`src/rtl/icache_pkg.sv`:
```
// Shared types and address helpers for the direct-mapped instruction cache.
package icache_pkg;

    localparam int unsigned XLEN = 32;

    // Refill controller states
    typedef enum logic [0:0] {
        IDLE   = 1'b0,
        REFILL = 1'b1
    } state_e;

    // Word read request presented to instruction memory
    typedef struct packed {
        logic            req;
        logic [XLEN-1:0] addr;
    } mem_req_t;

    // Word-offset width within a line
    function automatic int unsigned f_ow_bits(input int unsigned line_words);
        return $clog2(line_words);
    endfunction

    // Line-index width
    function automatic int unsigned f_idx_bits(input int unsigned num_lines);
        return $clog2(num_lines);
    endfunction

    // Tag width: what is left of the word address above offset and index
    function automatic int unsigned f_tag_bits(input int unsigned ow, input int unsigned iw);
        return XLEN - 2 - ow - iw;
    endfunction

    // Word offset within the line, right-aligned
    function automatic logic [XLEN-1:0] f_offset(input logic [XLEN-1:0] addr, input int unsigned ow);
        return (addr >> 2) & ((XLEN'(1) << ow) - XLEN'(1));
    endfunction

    // Line index, right-aligned
    function automatic logic [XLEN-1:0] f_index(input logic [XLEN-1:0] addr, input int unsigned ow,
                                                input int unsigned iw);
        return (addr >> (2 + ow)) & ((XLEN'(1) << iw) - XLEN'(1));
    endfunction

    // Tag, right-aligned
    function automatic logic [XLEN-1:0] f_tag(input logic [XLEN-1:0] addr, input int unsigned ow,
                                              input int unsigned iw);
        return addr >> (2 + ow + iw);
    endfunction

    // Byte address of word 0 of the line holding addr
    function automatic logic [XLEN-1:0] f_line_base(input logic [XLEN-1:0] addr, input int unsigned ow);
        return addr & ~((XLEN'(1) << (ow + 2)) - XLEN'(1));
    endfunction

endpackage

```
`src/rtl/icache_refill_fsm.sv`:
```
// Line refill controller: owns the IDLE/REFILL state, word counter, latched
// line base, deferred-invalidate flag and the word-at-a-time memory handshake.
module icache_refill_fsm
    import icache_pkg::*;
#(
    parameter int unsigned LINE_WORDS = 4,
    parameter int unsigned OW         = f_ow_bits(LINE_WORDS)
) (
    input  logic            clk_i,
    input  logic            rst_n_i,
    input  logic            i_start,
    input  logic [XLEN-1:0] i_line_base,
    input  logic            i_inv,
    input  logic            i_mem_ack,
    output state_e          o_state,
    output logic [OW-1:0]   o_cnt,
    output logic [XLEN-1:0] o_line_base,
    output logic            o_inv_pend,
    output mem_req_t        o_mem_c,
    output logic            o_wr_en_c,
    output logic            o_last_c
);

    localparam logic [OW-1:0] CNT_LAST = OW'(LINE_WORDS - 1);

    state_e          r_state;
    state_e          w_state_nxt;
    logic [OW-1:0]   r_cnt;
    logic [OW-1:0]   w_cnt_nxt;
    logic [XLEN-1:0] r_line_base;
    logic [XLEN-1:0] w_base_nxt;
    logic            r_inv_pend;
    logic            w_pend_nxt;

    // State and refill-context registers; reset abandons any refill at once
    always_ff @(posedge clk_i or negedge rst_n_i) begin
        if (!rst_n_i) begin
            r_state     <= IDLE;
            r_cnt       <= '0;
            r_line_base <= '0;
            r_inv_pend  <= 1'b0;
        end else begin
            r_state     <= w_state_nxt;
            r_cnt       <= w_cnt_nxt;
            r_line_base <= w_base_nxt;
            r_inv_pend  <= w_pend_nxt;
        end
    end

    // Next-state and handshake decode; words are fetched strictly in order from offset 0
    always_comb begin
        w_state_nxt = r_state;
        w_cnt_nxt   = r_cnt;
        w_base_nxt  = r_line_base;
        w_pend_nxt  = r_inv_pend;
        o_mem_c     = '0;
        o_wr_en_c   = 1'b0;
        o_last_c    = 1'b0;
        case (r_state)
            IDLE: begin
                w_pend_nxt = 1'b0;
                if (i_start) begin
                    w_state_nxt = REFILL;
                    w_cnt_nxt   = '0;
                    w_base_nxt  = i_line_base;
                end
            end
            REFILL: begin
                o_mem_c.req  = 1'b1;
                o_mem_c.addr = r_line_base + (XLEN'(r_cnt) << 2);
                if (i_inv) begin
                    w_pend_nxt = 1'b1;
                end
                if (i_mem_ack) begin
                    o_wr_en_c = 1'b1;
                    w_cnt_nxt = r_cnt + OW'(1);
                    if (r_cnt == CNT_LAST) begin
                        o_last_c    = 1'b1;
                        w_state_nxt = IDLE;
                        w_pend_nxt  = 1'b0;
                    end
                end
            end
            default: begin
                w_state_nxt = IDLE;
            end
        endcase
    end

    assign o_state     = r_state;
    assign o_cnt       = r_cnt;
    assign o_line_base = r_line_base;
    assign o_inv_pend  = r_inv_pend;

endmodule

```
`src/rtl/icache_direct.sv`:
```
// Direct-mapped read-only instruction cache: same-cycle hits, whole-line
// refill on a miss with stall_o held until the line is back.
// Optional hit/miss statistics counters are built when ICACHE_STATS_EN is defined.
module icache_direct
    import icache_pkg::*;
#(
    parameter int unsigned LINE_WORDS = 4,
    parameter int unsigned NUM_LINES  = 16
) (
    input  logic            clk_i,
    input  logic            rst_n_i,
    input  logic            req_i,
    input  logic [XLEN-1:0] pc_i,
    input  logic            inv_i,
    output logic [XLEN-1:0] instr_o,
    output logic            stall_o,
    output logic            mem_req_o,
    output logic [XLEN-1:0] mem_addr_o,
    input  logic [XLEN-1:0] mem_rdata_i,
    input  logic            mem_ack_i,
    output logic [XLEN-1:0] hit_cnt_o,
    output logic [XLEN-1:0] miss_cnt_o
);

    localparam int unsigned OW = f_ow_bits(LINE_WORDS);
    localparam int unsigned IW = f_idx_bits(NUM_LINES);
    localparam int unsigned TW = f_tag_bits(OW, IW);

    // Line storage: valid bits are reset, tags and data are not
    logic [NUM_LINES-1:0] r_valid;
    logic [TW-1:0]        r_tag  [NUM_LINES];
    logic [XLEN-1:0]      r_data [NUM_LINES][LINE_WORDS];

    logic [OW-1:0]   w_off;
    logic [IW-1:0]   w_idx;
    logic [TW-1:0]   w_tag;
    logic [XLEN-1:0] w_line_base;
    logic            w_lookup_hit;
    logic            w_idle;
    logic            w_hit;
    logic            w_start;

    state_e          w_state;
    logic [OW-1:0]   w_cnt;
    logic [XLEN-1:0] w_fill_base;
    logic [IW-1:0]   w_fill_idx;
    logic [TW-1:0]   w_fill_tag;
    logic            w_inv_pend;
    mem_req_t        w_mem;
    logic            w_wr_en;
    logic            w_last;

    // Lookup address split
    assign w_off       = OW'(f_offset(pc_i, OW));
    assign w_idx       = IW'(f_index(pc_i, OW, IW));
    assign w_tag       = TW'(f_tag(pc_i, OW, IW));
    assign w_line_base = f_line_base(pc_i, OW);

    // Refill target fields come from the latched line base, not the live PC
    assign w_fill_idx  = IW'(f_index(w_fill_base, OW, IW));
    assign w_fill_tag  = TW'(f_tag(w_fill_base, OW, IW));

    // Hit detection; lookups only count while no refill is in flight
    assign w_lookup_hit = r_valid[w_idx] && (r_tag[w_idx] == w_tag);
    assign w_idle       = (w_state == IDLE);
    assign w_hit        = req_i && w_idle && w_lookup_hit;
    assign w_start      = req_i && w_idle && !w_lookup_hit;

    assign stall_o    = req_i && (!w_idle || !w_lookup_hit);
    assign instr_o    = w_hit ? r_data[w_idx][w_off] : '0;
    assign mem_req_o  = w_mem.req;
    assign mem_addr_o = w_mem.addr;

    icache_refill_fsm #(
        .LINE_WORDS (LINE_WORDS),
        .OW         (OW)
    ) u_refill (
        .clk_i       (clk_i),
        .rst_n_i     (rst_n_i),
        .i_start     (w_start),
        .i_line_base (w_line_base),
        .i_inv       (inv_i),
        .i_mem_ack   (mem_ack_i),
        .o_state     (w_state),
        .o_cnt       (w_cnt),
        .o_line_base (w_fill_base),
        .o_inv_pend  (w_inv_pend),
        .o_mem_c     (w_mem),
        .o_wr_en_c   (w_wr_en),
        .o_last_c    (w_last)
    );

    // Valid bits: invalidate clears all; a finished refill validates its line
    // unless an invalidate arrived at any point during that refill
    always_ff @(posedge clk_i or negedge rst_n_i) begin
        if (!rst_n_i) begin
            r_valid <= '0;
        end else begin
            if (inv_i) begin
                r_valid <= '0;
            end
            if (w_last && !inv_i && !w_inv_pend) begin
                r_valid[w_fill_idx] <= 1'b1;
            end
        end
    end

    // Refill data and tag capture
    always_ff @(posedge clk_i) begin
        if (w_wr_en) begin
            r_data[w_fill_idx][w_cnt] <= mem_rdata_i;
        end
        if (w_last) begin
            r_tag[w_fill_idx] <= w_fill_tag;
        end
    end

`ifdef ICACHE_STATS_EN
    logic [XLEN-1:0] r_hit_cnt;
    logic [XLEN-1:0] r_miss_cnt;

    // Saturating hit/miss statistics
    always_ff @(posedge clk_i or negedge rst_n_i) begin
        if (!rst_n_i) begin
            r_hit_cnt  <= '0;
            r_miss_cnt <= '0;
        end else begin
            if (w_hit && (r_hit_cnt != '1)) begin
                r_hit_cnt <= r_hit_cnt + XLEN'(1);
            end
            if (w_start && (r_miss_cnt != '1)) begin
                r_miss_cnt <= r_miss_cnt + XLEN'(1);
            end
        end
    end

    assign hit_cnt_o  = r_hit_cnt;
    assign miss_cnt_o = r_miss_cnt;
`else
    assign hit_cnt_o  = '0;
    assign miss_cnt_o = '0;
`endif

endmodule

```
`config.mk`:
```
export PLATFORM = ihp-sg13g2
export DESIGN_NAME = icache_direct
export DESIGN_NICKNAME = d
export VERILOG_FILES = /design/src/rtl/icache_pkg.sv /design/src/rtl/icache_refill_fsm.sv /design/src/rtl/icache_direct.sv
export SDC_FILE = /design/constraint.sdc
export NUM_CORES = 2
export LEC_CHECK = 0
export BUFFER_PORTS_ARGS = -buffer_cell sg13g2_buf_2
export CAP_MARGIN = 20
export CORE_MARGIN = 18
export CORE_UTILIZATION = 61
export DETAILED_ROUTE_END_ITERATION = 8
export PLACE_DENSITY = 0.81
export SLEW_MARGIN = 20
export SYNTH_ARGS = -nofsm -noshare
export SYNTH_HDL_FRONTEND = slang
export SYNTH_SLANG_ARGS = --single-unit
```
`constraint.sdc`:
```
create_clock -name clk_i -period 3.3 [get_ports clk_i]
set_input_delay 0.66 -clock clk_i [delete_from_list [all_inputs] [get_ports clk_i]]
set_output_delay 0.66 -clock clk_i [all_outputs]
set_load 0.01 [all_outputs]
```
==> summary.txt <==
port bufs: 130
largest family of logic cells by synthesized area: multiplexers
LEAKAGE: 7789 nW
DR vias/cell: 6.456
failing checks: max-fanout violations, negative setup slack
Synth Area per Inst: 28.76 µm²
Vias: 69200
Post-synth top cells: mux2_1 (2564), dfrbpq_1 (2480), mux4_1 (725)
Metal3 WL: 197.2 mm
power density over the cells: 416.9 nW/µm²
Clock Tree Buf Depth: 4
WS Path Type: input port to output pin
xor/xnor share of the synthesized area: 0.2412%
largest net degree at the start of global routing: 17
Remaining DRCs: 0
Hold Path Class: register to register
outcome: finished, violations left
max-fanout violation count: 2
RD Place Congestion: 0.4762
Die X: 623.6 µm
Syn Std Cell Area: 210600 µm²
Routed Antenna Nets: 0
FMAX: 0.2879 GHz
Inserted Clock Buffers: 391
Initial Utilization: 61.24%
worst path arrival time: 2810 ps
GRT overflow: 0
root buf cell: buf_16
placed cell area: 232800 µm²
Cells after Synth: 7323
routed len/inst: 41.17 µm
synthesis-stage register bit count: 2480
cell with the most instances after synthesis: mux2_1
global-route wire length before repair: 633.8 mm
Slowest-stage cell, CP: nor4_2
actual slew at the worst max-slew pin: 1078 ps
multiplexer share of the synthesized area: 35.21%
Critical Path Max Stage Delay: 260 ps
final hold violation count: 0
Rel. slew slack: 57.02%
WP data required: 2640 ps
P&R area growth vs syn: 19.59%
CTS tree: done
compound-cell area share of the yosys netlist: 0.6893%
Slew Limit Fails: 0
die area: 388900 µm²
top cells by area, synth: dfrbpq_1 (58%), mux2_1 (22%), mux4_1 (13%)
share of layout cells above drive strength 1: 9.154%
cell area after layout: 251900 µm²
num rows: 155
DR WL Metal4: 14.38 mm
PnR worst setup slack: -173.6 ps
Layout Skew: 13.50 ps
post-synthesis simple-gate area fraction: 1.777%
first drt pass iteration count: 5
yosys warns: 1
# hold bufs at CTS: 0
RSZ-0062 raised after global routing: true
Synth area leader: dfrbpq_1
main flop type after synthesis: dfrbpq_1
Synth cell types: 41
final worst path period need: 3474 ps
well tap count: 0
# nets final: 10780
initial antenna violation count: 7
detailed router's first-iteration violation count: 3806
crit share post-route: 105.3%
H-tree Lvls: 6
top cell type's share of synthesized area: 57.68%
GRT Util Overall: 14.16%
Worst-path clk slew: 20 ps
Core Area: 343900 µm²
Max FO, Critical Path: 8
Sum Neg Setup Slack: -2730 ps
max-cap violation count: 0
type of origin of the critical path: input port
sequential cell area fraction in the yosys report: 57.68%
Die Span Y: 623.6 µm
total length of routed wires: 441.3 mm
wl on Metal2: 229.2 mm
clock sinks: 2480
# IOs: 199
Post-DP HPWL: 324.7 mm
Setup crit end kind: output pin
worst skew pair latency: 470 ps
final setup violating endpoints: 33
Peak supply drop: 7795 µV
vias in the first global route: 73980
crit path cell chain: buf_16 -> buf_16 -> buf_8 -> mux2_1 -> nor2_1 -> or4_1 -> a221oi_1 -> a22oi_1 -> nor4_2 -> nand4_1 -> buf_8 -> buf_1 -> buf_4 -> buf_1 -> nor3_2 -> buf_2
## metrics by stage
stage | power [W] | hold WS, ps | setup WS, ps | utilization, % | instances
after floorplan | 0.07300 | 267.4 | 499.8 | - | 9819
after global placement | 0.07688 | 283.3 | -412.3 | 67.69 | 10280
after detailed placement | 0.07791 | 283.8 | -431.2 | 67.69 | 10280
after CTS | 0.1046 | 272.8 | -157.9 | 73.17 | 10710
after global routing | 0.1078 | 265.6 | -298.6 | 73.24 | 10720
final | 0.1050 | 291.4 | -173.6 | 73.24 | 10720
## sequential cells by signal (all words and copies together), names as in the netlist
signal                count
u_refill.o_inv_pend       1
u_refill.o_line_base     28
r_data                 2048
u_refill.o_cnt            2
r_valid                  16
r_tag                   384
u_refill.o_state          1
## worst max-delay path: cells and delay by family
family	cells	cell delay [ps]
AOI/OAI and AO/OA	2	340
buffers and inverters	8	790
muxes	1	130
and+or+nand+nor	5	900
## cells in the final DEF (no fill, tap or decap), types with 66 or more instances in the layout
master	Yosys	layout
mux2_1	2564	2563
dfrbpq_1	2480	2480
tiehi	1	2432
buf_1	489	916
mux4_1	725	725
buf_16	14	423
buf_2	328	337
buf_8	30	96
nor2_1	93	91
buf_4	85	72
tielo	1	66
## cells by family after synthesis
family / count (synthesis)
buf+inv: 971
flops: 2480
simple gates: 396
compound gates: 149
mux: 3290
xor+xnor: 35
other cells: 2
## worst paths after layout
check / slack [ps] / from / depth (start not counted) / end
max in group asynchronous: 2000 / rst_n_i / 5 / r_valid[2]
min: 290 / r_valid[2] / 2 / r_valid[2]
max reg2reg: 390 / u_refill.o_state / 9 / r_data[9][25]
min in group asynchronous: 480 / rst_n_i / 1 / u_refill.o_line_base[8]
max: -170 / pc_i[5] / 16 / instr_o[1]
min reg2reg: 290 / r_valid[2] / 2 / r_valid[2]
## routing by layer
layer,GRT usage (%),part of all wire [%],up-vias
Metal1,-,-,34040
Metal2,34.00,52,33460
Metal3,23.13,45,1651
Metal4,0.4952,3.3,48
Metal5,0.02160,0.12,-
## cell type report
| class | instances | area (µm²) |
|---|---|---|
| flip-flops and latches | 2480 | 121500 |
| clock buffers | 401 | 18190 |
| tie cells | 2498 | 18130 |
| repair buffers | 1443 | 14010 |
| fillers | 12540 | 92050 |
| multi-input cells | 3870 | 79920 |
| inverters | 25 | 150.6 |
| diodes | 1 | 5.443 |
## timing repair
item,CTS,global route
pin swaps,30,14
setup buffers,26,7
gates resized for setup,52,18
setup endpoints to repair,33,33
## where the power goes
| part | total (W) | switching (W) | internal (W) |
|---|---|---|---|
| combinational | 0.0160 | 0.00575 | 0.0102 |
| clock | 0.0268 | 0.00916 | 0.0177 |
| sequential | 0.0622 | 0.00451 | 0.0576 |
| total | 0.105 | 0.0194 | 0.0856 |
(Power assumes the default switching activity.)
